[config.mk]
export PLATFORM = asap7
export DESIGN_NAME = shared_mul_sched
export DESIGN_NICKNAME = d
export VERILOG_FILES = /design/src/rtl/shared_mul_sched.sv
export SDC_FILE = /design/constraint.sdc
export NUM_CORES = 1
export LEC_CHECK = 0
export ABC_AREA = 0
export BUFFER_PORTS_ARGS = -buffer_cell BUFx2_ASAP7_75t_R
export CORE_UTILIZATION = 39
export CORNER = BC
export DETAILED_ROUTE_END_ITERATION = 16
export HOLD_SLACK_MARGIN = 6.0
export PLACE_DENSITY_LB_ADDON = 0.08
export RECOVER_POWER = 25
export SLEW_MARGIN = 40
export SYNTH_ARGS = -nofsm -noshare
export SYNTH_HDL_FRONTEND = slang
export SYNTH_SLANG_ARGS = --single-unit
[constraint.sdc]
# times in ps, capacitances in fF
create_clock -name clk -period 880 [get_ports clk]
set_clock_uncertainty 10 [all_clocks]
set_input_delay 176 -clock clk [delete_from_list [all_inputs] [get_ports clk]]
set_output_delay 176 -clock clk [all_outputs]
set_load 5 [all_outputs]
[src/rtl/shared_mul_sched.sv]
// shared_mul_sched: two requesters share one 32x32 signed shift-add multiplier,
// granted round-robin. Define ZERO_BYPASS_EN to short-cut zero-operand requests.
module shared_mul_sched (
  input  logic        clk,
  input  logic        rst,
  input  logic        req0_valid,
  input  logic [31:0] req0_a,
  input  logic [31:0] req0_b,
  input  logic        req1_valid,
  input  logic [31:0] req1_a,
  input  logic [31:0] req1_b,
  output logic        req0_ready,
  output logic        req1_ready,
  output logic        rsp_valid,
  input  logic        rsp_ready,
  output logic        rsp_id,
  output logic [63:0] rsp_result,
  output logic        busy
);

  typedef enum logic [1:0] {
    IDLE = 2'd0,
    CALC = 2'd1,
    DONE = 2'd2
  } state_t;

  state_t      state_r;
  logic [31:0] m_r;
  logic [31:0] q_r;
  logic [32:0] acc_r;
  logic        sign_r;
  logic        id_r;
  logic        last_r;
  logic        busy_r;
  logic [5:0]  cnt_r;
  logic        rsp_valid_r;
  logic        rsp_id_r;
  logic [63:0] rsp_result_r;

  logic        win_s;
  logic        grant0_s;
  logic        grant1_s;
  logic        fire_s;
  logic [31:0] sel_a_s;
  logic [31:0] sel_b_s;
  logic [32:0] sum_s;
  logic [63:0] prod_s;
  logic [63:0] neg_s;

  // |v| as unsigned; -2^31 maps to 0x8000_0000 without overflow
  function automatic logic [31:0] mag32(input logic [31:0] v);
    return v[31] ? (~v + 32'd1) : v;
  endfunction

  // Round-robin winner: on contention the side not granted last wins
  always_comb begin
    win_s = 1'b0;
    if (req0_valid && req1_valid) begin
      win_s = ~last_r;
    end else if (req1_valid) begin
      win_s = 1'b1;
    end else begin
      win_s = 1'b0;
    end
  end

  assign grant0_s   = (state_r == IDLE) && !rst && req0_valid && !win_s;
  assign grant1_s   = (state_r == IDLE) && !rst && req1_valid &&  win_s;
  assign fire_s     = grant0_s | grant1_s;
  assign sel_a_s    = win_s ? req1_a : req0_a;
  assign sel_b_s    = win_s ? req1_b : req0_b;
  assign sum_s      = q_r[0] ? (acc_r + {1'b0, m_r}) : acc_r;
  assign prod_s     = {acc_r[31:0], q_r};
  assign neg_s      = ~prod_s + 64'd1;

  assign req0_ready = grant0_s;
  assign req1_ready = grant1_s;
  assign rsp_valid  = rsp_valid_r;
  assign rsp_id     = rsp_id_r;
  assign rsp_result = rsp_result_r;
  assign busy       = busy_r;

  // Scheduler FSM, multiplier datapath and registered response
  always_ff @(posedge clk or posedge rst) begin
    if (rst) begin
      state_r      <= IDLE;
      m_r          <= 32'd0;
      q_r          <= 32'd0;
      acc_r        <= 33'd0;
      sign_r       <= 1'b0;
      id_r         <= 1'b0;
      last_r       <= 1'b1;
      busy_r       <= 1'b0;
      cnt_r        <= 6'd0;
      rsp_valid_r  <= 1'b0;
      rsp_id_r     <= 1'b0;
      rsp_result_r <= 64'd0;
    end else begin
      case (state_r)
        IDLE: begin
          if (fire_s) begin
            last_r <= grant1_s;
            m_r    <= mag32(sel_a_s);
            q_r    <= mag32(sel_b_s);
            acc_r  <= 33'd0;
            sign_r <= sel_a_s[31] ^ sel_b_s[31];
            id_r   <= grant1_s;
            cnt_r  <= 6'd0;
            busy_r <= 1'b1;
`ifdef ZERO_BYPASS_EN
            if ((sel_a_s == 32'd0) || (sel_b_s == 32'd0)) begin
              state_r      <= DONE;
              rsp_valid_r  <= 1'b1;
              rsp_id_r     <= grant1_s;
              rsp_result_r <= 64'd0;
            end else begin
              state_r <= CALC;
            end
`else
            state_r <= CALC;
`endif
          end
        end
        CALC: begin
          // cnt_r == 32 means all steps are done; this edge publishes the result
          if (cnt_r == 6'd32) begin
            state_r      <= DONE;
            rsp_valid_r  <= 1'b1;
            rsp_id_r     <= id_r;
            rsp_result_r <= sign_r ? neg_s : prod_s;
          end else begin
            acc_r <= {1'b0, sum_s[32:1]};
            q_r   <= {sum_s[0], q_r[31:1]};
            cnt_r <= cnt_r + 6'd1;
          end
        end
        DONE: begin
          if (rsp_ready) begin
            state_r      <= IDLE;
            busy_r       <= 1'b0;
            rsp_valid_r  <= 1'b0;
            rsp_id_r     <= 1'b0;
            rsp_result_r <= 64'd0;
          end
        end
        default: begin
          state_r      <= IDLE;
          busy_r       <= 1'b0;
          cnt_r        <= 6'd0;
          rsp_valid_r  <= 1'b0;
          rsp_id_r     <= 1'b0;
          rsp_result_r <= 64'd0;
        end
      endcase
    end
  end

endmodule
[asap7_excerpts/config.mk]
# Some lines of asap7/config.mk
# A value set with ?= is a default, which the design's own settings replace.
export DONT_USE_CELLS          = *x1p*_ASAP7* *xp*_ASAP7*
export DONT_USE_CELLS          += SDF* ICG*
export PLACE_DENSITY ?= 0.60
export MIN_ROUTING_LAYER       ?= M2
export MIN_CLK_ROUTING_LAYER   ?= M4
export MAX_ROUTING_LAYER       ?= M7
[asap7_excerpts/tech.lef]
# Some lines of asap7/lef/asap7_tech_1x_201209.lef
LAYER M1
  TYPE ROUTING ;
  DIRECTION VERTICAL ;
  PITCH 0.036 ;
  WIDTH 0.018 ;
END M1
LAYER M2
  TYPE ROUTING ;
  DIRECTION HORIZONTAL ;
  WIDTH 0.018 ;
  PITCH 0.045 0.036 ;
END M2
LAYER M3
  TYPE ROUTING ;
  DIRECTION VERTICAL ;
  PITCH 0.036 ;
  WIDTH 0.018 ;
END M3
LAYER M4
  TYPE ROUTING ;
  DIRECTION HORIZONTAL ;
  PITCH 0.048 ;
  WIDTH 0.024 ;
END M4
LAYER M5
  TYPE ROUTING ;
  DIRECTION VERTICAL ;
  PITCH 0.048 ;
  WIDTH 0.024 ;
END M5
LAYER M6
  TYPE ROUTING ;
  DIRECTION HORIZONTAL ;
  PITCH 0.064 ;
  WIDTH 0.032 ;
END M6
LAYER M7
  TYPE ROUTING ;
  DIRECTION VERTICAL ;
  PITCH 0.064 ;
  WIDTH 0.032 ;
  TYPE ROUTING ;
  DIRECTION VERTICAL ;
END M7
# Some lines of asap7/lef/asap7sc7p5t_28_R_1x_220121a.lef
SITE asap7sc7p5t
  CLASS CORE ;
  SIZE 0.054 BY 0.270 ;
END asap7sc7p5t
[asap7_excerpts/setRC.tcl]
# Some lines of asap7/setRC.tcl
# Resistance in kohm and capacitance in fF, per um of wire. Final timing uses extracted values instead.
set_layer_rc -layer M2 -resistance 4.62311E-02 -capacitance 1.84542E-01
set_layer_rc -layer M3 -resistance 3.63251E-02 -capacitance 1.53955E-01
set_layer_rc -layer M4 -resistance 2.03083E-02 -capacitance 1.89434E-01
set_layer_rc -layer M5 -resistance 1.93005E-02 -capacitance 1.71593E-01
set_layer_rc -layer M6 -resistance 1.18619E-02 -capacitance 1.76146E-01
set_layer_rc -layer M7 -resistance 1.25311E-02 -capacitance 1.47030E-01
set_wire_rc -signal -resistance 3.23151E-02 -capacitance 1.73323E-01
set_wire_rc -clock -resistance 5.13971E-02 -capacitance 1.44549E-01
[asap7_excerpts/cells.lib]
/* Excerpt of the cell library that the flow read, with its values unchanged. It holds, for a
   selection of cell families, the type with the most total area after synthesis (run 1). It also
   covers part of the worst setup path after synthesis (run 1). Delay tables are given for some arcs
   of that path. The other tables are samples, cut to their first index points. All files have the
   units and conditions of the first. Everything else is left out. */
/* asap7/lib/NLDM/asap7sc7p5t_AO_RVT_FF_nldm_211120.lib.gz */
library (asap7sc7p5t_AO_RVT_FF_nldm_211120) {
  delay_model : table_lookup;
  capacitive_load_unit (1,ff);
  leakage_power_unit : "1pW";
  time_unit : "1ps";
  voltage_unit : "1V";
  nom_temperature : 0;
  nom_voltage : 0.77;
  operating_conditions (PVT_0P77V_0C) {
    process : 1;
    temperature : 0;
    voltage : 0.77;
  }
  cell (AO21x1_ASAP7_75t_R) {
    area : 0.08748;
    leakage_power () {
      value : 82.0151;
    }
    pin (Y) {
      direction : output;
      function : "(A1 * A2) + (B)";
    }
    pin (A1) {
      direction : input;
      capacitance : 0.620008;
    }
    pin (A2) {
      direction : input;
      capacitance : 0.634173;
    }
    pin (B) {
      direction : input;
      capacitance : 0.634463;
    }
  }
}
/* asap7/lib/NLDM/asap7sc7p5t_INVBUF_RVT_FF_nldm_220122.lib.gz */
library (asap7sc7p5t_INVBUF_RVT_FF_nldm_211120) {
  lu_table_template (delay_template_7x7_x1) {
    variable_1 : input_net_transition;
    variable_2 : total_output_net_capacitance;
  }
  cell (BUFx2_ASAP7_75t_R) {
    area : 0.0729;
    leakage_power () {
      value : 86.9786;
    }
    pin (Y) {
      direction : output;
      function : "A";
    }
    pin (A) {
      direction : input;
      capacitance : 0.577042;
    }
  }
  cell (INVx1_ASAP7_75t_R) {
    area : 0.04374;
    pin (Y) {
      direction : output;
      function : "!A";
      timing () {
        related_pin : "A";
        timing_sense : negative_unate;
        timing_type : combinational;
        cell_rise (delay_template_7x7_x1) {
          index_1 ("5, 10, 20, 40, 80, 160, 320");
          index_2 ("0.72, 1.44, 2.88, 5.76, 11.52, 23.04, 46.08");
          values ( \
            "5.14806, 7.10554, 10.9386, 18.4988, 33.611, 63.8098, 124.057", \
            "6.61307, 8.77241, 12.5882, 20.1878, 35.2695, 65.3812, 125.717", \
            "8.68634, 11.5546, 16.0743, 23.6779, 38.7117, 68.7532, 129.057", \
            "11.5826, 15.3862, 21.4407, 30.6086, 45.8807, 76.0423, 136.01", \
            "15.5679, 20.7902, 28.861, 41.2033, 59.6935, 89.9615, 149.886", \
            "21.3729, 28.3053, 39.0587, 55.8996, 80.5968, 117.616, 178.899", \
            "30.1036, 39.2435, 53.6985, 75.924, 109.691, 159.007, 233.942" \
          );
        }
      }
    }
    pin (A) {
      direction : input;
      capacitance : 0.683716;
    }
  }
}
/* asap7/lib/NLDM/asap7sc7p5t_SIMPLE_RVT_FF_nldm_211120.lib.gz */
library (asap7sc7p5t_SIMPLE_RVT_FF_nldm_250407) {
  lu_table_template (delay_template_7x7) {
    variable_1 : input_net_transition;
    variable_2 : total_output_net_capacitance;
  }
  power_lut_template (power_template_7x7) {
    variable_1 : input_transition_time;
    variable_2 : total_output_net_capacitance;
  }
  cell (AND3x1_ASAP7_75t_R) {
    area : 0.08748;
    pin (Y) {
      direction : output;
      function : "(A * B * C)";
      timing () {
        related_pin : "C";
        timing_sense : positive_unate;
        timing_type : combinational;
        cell_rise (delay_template_7x7) {
          index_1 ("5, 10, 20, 40, 80, 160, 320");
          index_2 ("0.72, 1.44, 2.88, 5.76, 11.52, 23.04, 46.08");
          values ( \
            "17.1344, 19.7394, 24.1915, 32.1907, 47.435, 77.6336, 137.918", \
            "17.804, 20.4043, 24.8589, 32.8505, 48.1122, 78.3154, 138.603", \
            "19.0026, 21.6116, 26.0782, 34.0846, 49.3432, 79.5548, 139.834", \
            "20.7297, 23.4116, 27.9541, 36.0842, 51.4143, 81.6178, 141.896", \
            "23.4045, 26.1564, 30.7353, 38.9204, 54.353, 84.6764, 144.965", \
            "27.0181, 29.9648, 34.7576, 43.1155, 58.604, 88.9535, 149.403", \
            "31.4445, 34.7351, 39.9432, 48.6956, 64.5387, 95.1238, 155.654" \
          );
        }
      }
    }
    pin (A) {
      direction : input;
      capacitance : 0.653322;
    }
    pin (B) {
      direction : input;
      capacitance : 0.612447;
    }
    pin (C) {
      direction : input;
      capacitance : 0.645417;
    }
  }
  cell (OR3x1_ASAP7_75t_R) {
    area : 0.08748;
    cell_leakage_power : 72.8067;
    leakage_power () {
      value : 72.8067;
    }
    pin (Y) {
      direction : output;
      function : "(A) + (B) + (C)";
    }
    pin (A) {
      direction : input;
      capacitance : 0.653695;
    }
    pin (B) {
      direction : input;
      capacitance : 0.613187;
    }
    pin (C) {
      direction : input;
      capacitance : 0.646268;
    }
  }
  cell (XNOR2x2_ASAP7_75t_R) {
    area : 0.16038;
    cell_leakage_power : 154.365;
    leakage_power () {
      value : 154.365;
    }
    pin (Y) {
      direction : output;
      function : "(A * B) + (!A * !B)";
      internal_power () {
        related_pin : "B";
        rise_power (power_template_7x7) {
          index_1 ("5, 10");
          index_2 ("1.44, 2.88");
          values ( \
            "1.28126, 1.30148", \
            "1.26902, 1.28803" \
          );
        }
      }
    }
    pin (A) {
      direction : input;
      capacitance : 1.08224;
    }
    pin (B) {
      direction : input;
      capacitance : 1.01434;
    }
  }
}
/* asap7/lib/NLDM/asap7sc7p5t_SEQ_RVT_FF_nldm_220123.lib */
library (asap7sc7p5t_SEQ_RVT_FF_nldm_220123) {
  power_lut_template (passive_power_template_7x1) {
    variable_1 : input_transition_time;
  }
  cell (DFFASRHQNx1_ASAP7_75t_R) {
    area : 0.37908;
    leakage_power () {
      value : 190.671;
    }
    pin (QN) {
      direction : output;
      function : "IQN";
    }
    pin (CLK) {
      direction : input;
      capacitance : 0.503152;
      internal_power () {
        when : "(!D * !RESETN * !SETN * !QN)";
        rise_power (passive_power_template_7x1) {
          index_1 ("5, 10, 20");
          values ( \
            "0.3345, 0.32966, 0.324972" \
          );
        }
      }
    }
    pin (D) {
      direction : input;
      capacitance : 0.623429;
    }
    pin (RESETN) {
      direction : input;
      capacitance : 0.802909;
    }
    pin (SETN) {
      direction : input;
      capacitance : 1.16446;
    }
    ff (IQN,IQNN) {
      clear : "!SETN";
      clocked_on : "CLK";
      next_state : "!D";
      preset : "!RESETN";
    }
  }
}
### Use of the excerpt's cells after synthesis (run 1)

Instances and area
* DFFASRHQNx1: number 174, area of all instances 65.960 um^2
* XNOR2x2: number 88, area of all instances 14.113 um^2
* AO21x1: number 157, area of all instances 13.734 um^2
* BUFx2: number 128, area of all instances 9.331 um^2
* OR3x1: number 104, area of all instances 9.098 um^2
* INVx1: number 109, area of all instances 4.768 um^2
* AND3x1: number 52, area of all instances 4.549 um^2
* other types (41): number 777, area of all instances 88.807 um^2
* total: number 1589, area of all instances 210.360 um^2

### Cell delays on the worst setup path before layout (run 1)

Ideal clock, no wire load.

* path type: input port to output port
* arrival at the input port: 176.0 ps

Arc by arc
* INVx1: arc A -> Y, transitions fall -> rise, input transition 0.0 ps, load 140.71 fF, arc delay 369.5 ps
* AND3x1: arc C -> Y, transitions rise -> rise, input transition 832.5 ps, load 0.58 fF, arc delay 44.7 ps
* BUFx2: arc A -> Y, transitions rise -> rise, input transition 19.7 ps, load 6.02 fF, arc delay 23.8 ps
* AND3x1: arc B -> Y, transitions rise -> rise, input transition 20.9 ps, load 5.00 fF, arc delay 32.7 ps

* arrival: 646.7 ps
* data required time: 694.0 ps
* slack: 47.3 ps

==> metrics.csv, run 1 <==
metric,value,unit
Slew HR,-12.2,%
Routability Congestion,0.564,
unrepaired setup endpoints after global routing,no,
sw power,1.24,mW
Post-CTS Setup Bufs,0,
M3 wire len,2.22,mm
Fillers,2806,
PortBufs,201,
vias in the first global route,13860,
power density over cell area,12500,nW/um2
post-route clock period utilization,73.3,%
total grt overflow,0,
min Tclk post-route,645,ps
wire length on M4,472,um
Synth Instances,1589,
Peak Freq,1550,MHz
first-pass GRT wire length,7.99,mm
share of the synthesized area in the top cell type,31.4,%
ys flop type,DFFASRHQNx1,
chip width,25.2,um
DRT antenna net count,0,
WS Path Type,input pin to flop,
#FFs+latches synth,174,
CP max FO,55,
Internal,1.72,mW
Yosys top cell by area,DFFASRHQNx1,
I/O pins,202,
HPWL after DPL,4.03,mm
Worst Tran Pin Value,359,ps
fraction of registers with async set or reset after synthesis,100,%
Diodes inserted,0,
Hold Crit Class,flop to flop,
DRT iter0 DRCs,361,
setup total negative slack,0,ps
via count,15897,
Worst Setup Start Kind,input pin,
WL M2,2.46,mm
worst skew pair latency,67,ps
drt via density,7.80,
Clock power frac,11.5,%
final slew viol count,56,
Hold Fails Final Rpt,0,
final hold slack,29.4,ps
root buffer cell,BUFx8,
Flop pwr share,26.0,%
clk sinks,174,
Worst EP arrival,684,ps
clock buffer depth,2,
TritonCTS clock tree,done,
First-pass DRT Iterations,4,
area grow syn2layout,12.2,%
Cells after DPL,2002,
Die Ht,25.2,um
Starting Density,39.6,%
DRC,0,
Core ar.,532,um2
total track usage,9.86,%
# hold bufs at CTS,0,
Comb power frac,62.4,%
DIE AREA,636,um2
final wirelength,5.22,mm
Max H-tree Level,4,
Placement Cell Area,228,um2
post-route cell area,236,um2
share of post-route cells with drive strength above 1,40.0,%
average routed wire per standard cell,2.56,um
CTS buffer count,17,
Layout Cells excl Fill,2037,
Synth area leaders,"DFFASRHQNx1 (31%), XNOR2x2 (6.7%), AO21x1 (6.5%), XOR2x2 (6.2%), BUFx2 (4.4%)",
"Seq/Total Area, Yosys",31.4,%
Std-Cell Rows,85,
leakage power,137,nW
"Data required, critical path",918,ps
final setup violation count,0,
average size of a mapped cell,0.132,um2
unique cell type count in the Yosys netlist,48,
post_cts resized,0,
Synth warnings,1,
status,"complete, but fails checks",
Sw Share,41.7,%
Post-Syn Area,210,um2
Worst-path clk slew,11,ps
maxcap violations,1,
failing checks,"capacitance limit, slew limit",
crit path capture type,flop,
Peak VDD IR,0.00280,V
Final #Nets,1988,
largest net degree at the start of global routing,122,
==> metrics by stage <==
step           util [%]  power (mW)  worst slack (ps)
2_1_floorplan         -        2.42              47.3
3_3_place_gp       42.8        2.61               232
3_5_place_dp       42.9        2.62               228
4_1_cts            44.3        2.96               290
5_1_grt            44.4        3.07               209
6_report           44.4        2.96               235
==> cells in the final DEF (no fill, tap or decap), types with 4 or more instances in the layout <==
| cell | n |
|---|---|
| OR3x1 | 104 |
| AND4x1 | 27 |
| AOI21x1 | 30 |
| AO221x1 | 7 |
| AND3x1 | 52 |
| AND2x2 | 90 |
| OR4x1 | 25 |
| BUFx16f | 20 |
| XOR2x2 | 81 |
| OAI22x1 | 17 |
| NAND2x1 | 56 |
| MAJx2 | 34 |
| AO32x1 | 79 |
| BUFx3 | 5 |
| OA21x2 | 81 |
| BUFx2 | 206 |
| DFFASRHQNx1 | 174 |
| OR2x2 | 53 |
| AO21x1 | 155 |
| XNOR2x2 | 88 |
| XNOR2x1 | 4 |
| INVx1 | 107 |
| OAI21x1 | 57 |
| TIEHIx1 | 174 |
| NOR2x1 | 29 |
| AND5x1 | 7 |
| AO21x2 | 8 |
| OA211x2 | 44 |
| AOI221x1 | 4 |
| OR5x1 | 4 |
==> registers in the layout, indices dropped and copies added (netlist names) <==
name        cells
m_r            32
state_r         2
q_r            32
id_r            1
sign_r          1
busy            1
last_r          1
rsp_valid       1
acc_r          32
rsp_result     64
cnt_r           6
rsp_id          1
==> final cells by class <==
| cell class | count | area [um2] | share of cell area, % |
|---|---|---|---|
| clock inverter | 10 | 1.14 | 0.482 |
| inverter | 110 | 4.94 | 2.09 |
| tap | 170 | 4.96 | 2.10 |
| sequential | 174 | 66.0 | 27.9 |
| multi-input combinational | 1163 | 129 | 54.5 |
| tie | 174 | 7.61 | 3.22 |
| clock buffer | 22 | 6.09 | 2.58 |
| timing repair buffer | 214 | 16.7 | 7.09 |
==> synthesized netlist by cell type, types with 2 or more instances <==
master       count
AND5x1           7
XOR2x1           3
XOR2x2          81
AO32x1          79
OR3x1          104
AND3x1          52
OA221x2          2
BUFx3            7
AND4x2           3
INVx1          109
BUFx2          128
AND4x1          27
OA222x2          2
AOI21x1         30
AOI221x1         4
OA22x2           3
OR5x1            4
OR4x2            2
XNOR2x1          4
AO21x1         157
AO21x2           6
OA21x2          81
OA211x2         44
OAI22x1         17
XNOR2x2         88
MAJx2           34
NAND3x1          3
BUFx6f           3
DFFASRHQNx1    174
OR4x1           25
OAI21x1         57
AND2x2          90
OR2x2           53
NOR2x1          29
BUFx4f           2
AND5x2           2
AO221x1          7
NAND2x1         56
==> power groups by stage <==
stage,Sequential [mW],Combinational [mW],Clock [mW]
floorplan,0.611,1.81,0
detailed placement,0.774,1.85,0
global placement,0.773,1.84,0
global route,0.786,1.93,0.357
CTS,0.768,1.85,0.347
finish,0.770,1.85,0.342
==> worst max-delay path, stage by stage <==
cell and delay, ps:
BUFx2 11, INVx1 122, AND3x1 56, OAI21x1 58
AND2x2 89, INVx2 78, BUFx3 41, OAI22x1 14
==> cells by family after synthesis <==
family                     synth area share [%]
AOI/OAI and AO/OA                          25.5
and+or+nand+nor                            19.9
buffers and inverters                      7.51
xor gates and xnor gates                   13.5
DFF                                        31.4
adders and majority gates                  2.22
other                                    0.0208
==> path summary, 6_finish.rpt <==
kind | cells after the start | startpoint | endpoint | slack (ps)
min | 1 | rsp_result[12] | rsp_result[12] | 29
min reg2reg | 1 | rsp_result[12] | rsp_result[12] | 29
max in group asynchronous | 5 | rst | last_r | 383
max reg2reg | 10 | last_r | m_r[28] | 390
min in group asynchronous | 2 | rst | rsp_result[7] | 175
max | 8 | rst | acc_r[24] | 235
==> per-layer routing <==
layer  share of wire (%)  track usage (%)  vias up
M1                     -                -     5970
M2                    47             26.9     9031
M3                    43             16.7      822
M4                   9.0             3.76       74
M5                   1.1             1.45        0
M6                     0                0        0
M7                     0                0        -
(Power assumes the default switching activity.)
==> inputs of run 2 (changes only) <==
==> constraint.sdc (replaced) <==
# times in ps, capacitances in fF
create_clock -name clk -period 660 [get_ports clk]
set_clock_uncertainty 10 [all_clocks]
set_input_delay 132 -clock clk [delete_from_list [all_inputs] [get_ports clk]]
set_output_delay 132 -clock clk [all_outputs]
set_load 5 [all_outputs]
==> metrics.csv, run 2 (synthesized netlist as in run 1, its figures left out) <==
metric,value,unit,change
HPWL after DPL,4.06,mm,+0.74%
Sw Share,41.7,%,about the same
Max H-tree Level,4,,unchanged
Std-Cell Rows,85,,unchanged
power density over cell area,16700,nW/um2,+33%
DRT iter0 DRCs,388,,+7.5%
"commonest non-fill, non-tap cell in the layout",BUFx2,,
Starting Density,39.6,%,unchanged
DIE AREA,636,um2,unchanged
Die Ht,25.2,um,unchanged
I/O pins,202,,unchanged
Peak VDD IR,0.00380,V,+36%
status,"complete, but fails checks",,
TritonCTS clock tree,done,,
Peak Freq,1990,MHz,
unrepaired setup endpoints after global routing,no,,
share of post-route cells with drive strength above 1,39.9,%,-0.064 points
Worst EP arrival,361,ps,-322 ps
final slew viol count,82,,+46%
DRC,0,,unchanged
HP Start,rsp_result[12],,
clock buffer depth,2,,unchanged
Clock power frac,11.7,%,+0.2 points
Placement Cell Area,228,um2,about the same
via count,15954,,+0.36%
largest net degree at the start of global routing,96,,-21%
first-pass GRT wire length,7.98,mm,-0.10%
root buffer cell,BUFx8,,
leakage power,137,nW,-0.32%
PortBufs,201,,unchanged
Worst Tran Pin Value,339,ps,-19.9 ps
most frequent cells in the layout,"BUFx2 (204), DFFASRHQNx1 (174), TIEHIx1 (174)",,
maxcap violations,1,,unchanged
final wirelength,5.26,mm,+0.84%
Fillers,2846,,+1.4%
WS Path Type,input pin to output pin,,
Diodes inserted,0,,unchanged
Hold Crit Class,flop to flop,,
worst skew pair latency,63,ps,-4 ps
Worst-path clk slew,11,ps,about the same
CP max FO,39,,-29%
area grow syn2layout,12.1,%,about the same
crit path capture type,output pin,,
"Data required, critical path",518,ps,-400 ps
dpl ws,143,ps,-85.6 ps
max reg flops,64,,unchanged
clk sinks,174,,unchanged
average routed wire per standard cell,2.58,um,+0.70%
failing checks,"capacitance limit, slew limit",,
worst path cell trace,BUFx2 -> INVx1 -> AND3x1 -> AND3x1 -> BUFx2,,
Slew HR,-5.96,%,+6.2 points
final setup margin,157,ps,-77.7 ps
worst flop-to-flop path startpoint,last_r,,
Final #Nets,1992,,+0.20%
post_cts resized,0,,unchanged
Routability Congestion,0.582,,+3.2%
final setup violation count,0,,unchanged
Hold Fails Final Rpt,0,,unchanged
Worst Setup Start Kind,input pin,,
Flop pwr share,26.1,%,about the same
post-route cell area,236,um2,about the same
First-pass DRT Iterations,4,,unchanged
Post-CTS Setup Bufs,0,,unchanged
# hold bufs at CTS,0,,unchanged
Core ar.,532,um2,unchanged
"slowest stage delay, CP",96,ps,-26 ps
total track usage,9.79,%,-0.074 points
total power draw,3.95,mW,+33%
min Tclk post-route,503,ps,
Comb power frac,62.2,%,-0.2 points
post-route clock period utilization,76.2,%,
Crit-path slowest cell,INVx1,,
drt via density,7.82,,+0.21%
vias in the first global route,13733,,-0.92%
DRT antenna net count,0,,unchanged
Internal,2.30,mW,+33%
total grt overflow,0,,unchanged
CTS buffer count,17,,unchanged
chip width,25.2,um,unchanged
sw power,1.65,mW,+33%
setup total negative slack,0,ps,unchanged
Critical Path Start,rst,,
-- run 2: cell count changes in the layout (fill, tap and decap cells not counted), sizes merged --
cell / previous run / this run
INV: 119 / 117
BUF: 236 / 240
CKINVDC: 1 / 2
-- run 2: critical path: cells and delay by family --
kind                   cells  cell delay [ps]
buffers and inverters      3              128
and+or+nand+nor            2               77
-- run 2: layer usage --
metal / vias to the layer above / GRT usage, % / wire (um)
M7: - / 0 / 0
M6: 0 / 0 / 0
M5: 0 / 1.56 / 59
M4: 66 / 3.01 / 423
M3: 773 / 16.5 / 2230
M2: 9138 / 27.3 / 2550
M1: 5977 / - / -
-- run 2: cell type report --
class	count	area, um2	share of cell area (%)
well taps	170	4.96	2.10
tie cells	174	7.61	3.23
inverters	110	4.91	2.08
clock buffers	22	6.25	2.65
clock inverters	9	1.30	0.550
flip-flops and latches	174	66.0	28.0
repair buffers	218	16.3	6.90
multi-input cells	1163	129	54.5
-- run 2: stage by stage --
step / instances / hold WS (ps) / util [%]
after floorplan: 1762 / 27.3 / -
after global placement: 2007 / 28.4 / 42.9
after detailed placement: 2007 / 28.8 / 42.9
after CTS: 2038 / 29.1 / 44.3
after global routing: 2040 / 30.1 / 44.4
final: 2040 / 29.3 / 44.4
-- run 2: worst paths after layout --
| kind | endpoint | slack (ps) | cells past startpoint |
|---|---|---|---|
| worst min-delay path | rsp_result[12] | 29 | 1 |
| worst max register to register | m_r[26] | 201 | 11 |
| min in group asynchronous | rsp_result[7] | 119 | 2 |
| worst min register to register | rsp_result[12] | 29 | 1 |
| max in group asynchronous | rsp_result[58] | 288 | 3 |
| worst max-delay path | req0_ready | 157 | 5 |
-- run 2: power groups by stage --
| stage | clock [mW] | sequential [mW] | combinational, mW |
|---|---|---|---|
| 2_1_floorplan | 0 | 0.812 | 2.41 |
| 3_3_place_gp | 0 | 1.03 | 2.44 |
| 3_5_place_dp | 0 | 1.03 | 2.45 |
| 4_1_cts | 0.471 | 1.02 | 2.46 |
| 5_1_grt | 0.482 | 1.05 | 2.56 |
| 6_report | 0.463 | 1.03 | 2.46 |
==> inputs of run 3 (changes only) <==
==> constraint.sdc (replaced) <==
# times in ps, capacitances in fF
create_clock -name clk -period 430 [get_ports clk]
set_clock_uncertainty 10 [all_clocks]
set_input_delay 86 -clock clk [delete_from_list [all_inputs] [get_ports clk]]
set_output_delay 86 -clock clk [all_outputs]
set_load 5 [all_outputs]
==> metrics.csv, run 3 (synthesized netlist as in run 1, its figures left out) <==
metric,value,unit,change
CP Buf/Inv Count,1,,-2
average routed wire per standard cell,2.55,um,-0.95%
DIE AREA,636,um2,unchanged
post-route clock period utilization,88.7,%,
min Tclk post-route,382,ps,
area grow syn2layout,13.0,%,
WS Path Type,flop to flop,,
CP dominant cell by count,OA21x2,,
maxcap violations,0,,-1
Layout Cells excl Fill,2063,,+1.1%
largest net degree at the start of global routing,119,,+24%
post_cts resized,0,,unchanged
Hold Crit Class,flop to flop,,
Std-Cell Rows,85,,unchanged
Peak VDD IR,0.00733,V,+93%
worst skew pair latency,62,ps,about the same
Crit-path slowest cell,DFFASRHQNx1,,
dpl ws,25.4,ps,-117 ps
Placement Cell Area,230,um2,+0.97%
Cells after DPL,2029,,+1.1%
TritonCTS clock tree,done,,
chip width,25.2,um,unchanged
final wirelength,5.27,mm,+0.17%
Post-CTS Setup Bufs,0,,unchanged
Worst Tran Pin Value,231,ps,-108 ps
final setup violation count,0,,unchanged
leakage power,139,nW,+1.2%
Worst Setup Start Kind,flop,,
final setup margin,48.4,ps,-108 ps
Starting Density,39.6,%,unchanged
HP Start,rsp_result[9],,
WL M2,2.58,mm,+1.2%
DRC,0,,unchanged
total power draw,6.08,mW,+54%
wire length on M4,444,um,+5.0%
Critical Path Start,last_r,,
max reg flops,64,,unchanged
total grt overflow,0,,unchanged
worst path cell trace,BUFx2 -> OA211x2 -> AO21x2 -> OR4x1 -> OR4x2 -> OR3x2 -> OR2x2 -> OA21x2 -> XOR2x2 -> OA21x2,,
via count,15997,,+0.27%
status,finished clean,,
Core ar.,532,um2,unchanged
final slew viol count,0,,-100%
HPWL after DPL,4.15,mm,+2.3%
DRT antenna net count,0,,unchanged
Diodes inserted,0,,unchanged
Fillers,2818,,-0.98%
post-route cell area,238,um2,+0.82%
CTS buffer count,17,,unchanged
cell family with most CP delay,simple AND/OR/NAND/NOR gates,,
power density over cell area,25600,nW/um2,+53%
"Data required, critical path",466,ps,-52 ps
Hold Fails Final Rpt,0,,unchanged
Peak Freq,2620,MHz,
worst flop-to-flop path startpoint,last_r,,
crit path capture type,flop,,
clk sinks,174,,unchanged
share of post-route cells with drive strength above 1,40.6,%,+0.68 points
PortBufs,201,,unchanged
clock buffer depth,2,,unchanged
Worst EP arrival,418,ps,+57 ps
DRT iter0 DRCs,493,,+27%
setup total negative slack,0,ps,unchanged
M3 wire len,2.18,mm,-2.2%
most frequent cells in the layout,"BUFx2 (207), DFFASRHQNx1 (174), TIEHIx1 (174)",,
Final #Nets,2014,,+1.1%
root buffer cell,BUFx8,,
final hold slack,29.2,ps,-0.0751 ps
"commonest non-fill, non-tap cell in the layout",BUFx2,,
"slowest stage delay, CP",74,ps,-23 ps
Slew HR,27.9,%,+34 points
Max H-tree Level,4,,unchanged
CP max FO,16,,-59%
I/O pins,202,,unchanged
unrepaired setup endpoints after global routing,no,,
vias in the first global route,13671,,-0.45%
final core utilization,44.7,%,+0.36 points
drt via density,7.75,,-0.85%
Routability Congestion,0.590,,+1.4%
Die Ht,25.2,um,unchanged
First-pass DRT Iterations,4,,unchanged
total track usage,9.83,%,+0.042 points
Worst-path clk slew,13,ps,+2 ps
first-pass GRT wire length,7.96,mm,-0.28%
# hold bufs at CTS,0,,unchanged
[run 3: per-layer routing]
metal  GRT usage (%)  share of wire, %  vias to the layer above
M6                 0                 0                        0
M1                 -                 -                     6022
M2              27.9                49                     9109
M3              16.0                41                      804
M5              1.67               1.3                        0
M7                 0                 0                        -
M4              3.03               8.4                       62
[run 3: worst paths after layout]
check / end / slack (ps) / depth (start not counted)
max: m_r[26] / 48 / 10
min: rsp_result[9] / 29 / 1
max reg2reg: m_r[26] / 48 / 10
min reg2reg: rsp_result[9] / 29 / 1
max in group asynchronous: last_r / 62 / 6
min in group asynchronous: rsp_result[25] / 80 / 3
[run 3: final cells by class]
class | instances | area, um2 | area share, %
clock buffer | 22 | 6.04 | 2.54
clock inverter | 10 | 1.15 | 0.484
inverter | 110 | 4.91 | 2.07
tap | 170 | 4.96 | 2.08
multi-input combinational | 1163 | 129 | 54.1
timing repair buffer | 240 | 18.6 | 7.82
sequential | 174 | 66.0 | 27.7
tie | 174 | 7.61 | 3.20
[run 3: power breakdown]
group          internal (mW)  total (mW)  switching (mW)  leakage (nW)
combinational           2.09        3.86            1.77           112
sequential              1.03        1.52           0.497          19.4
clock                  0.412       0.691           0.279          6.71
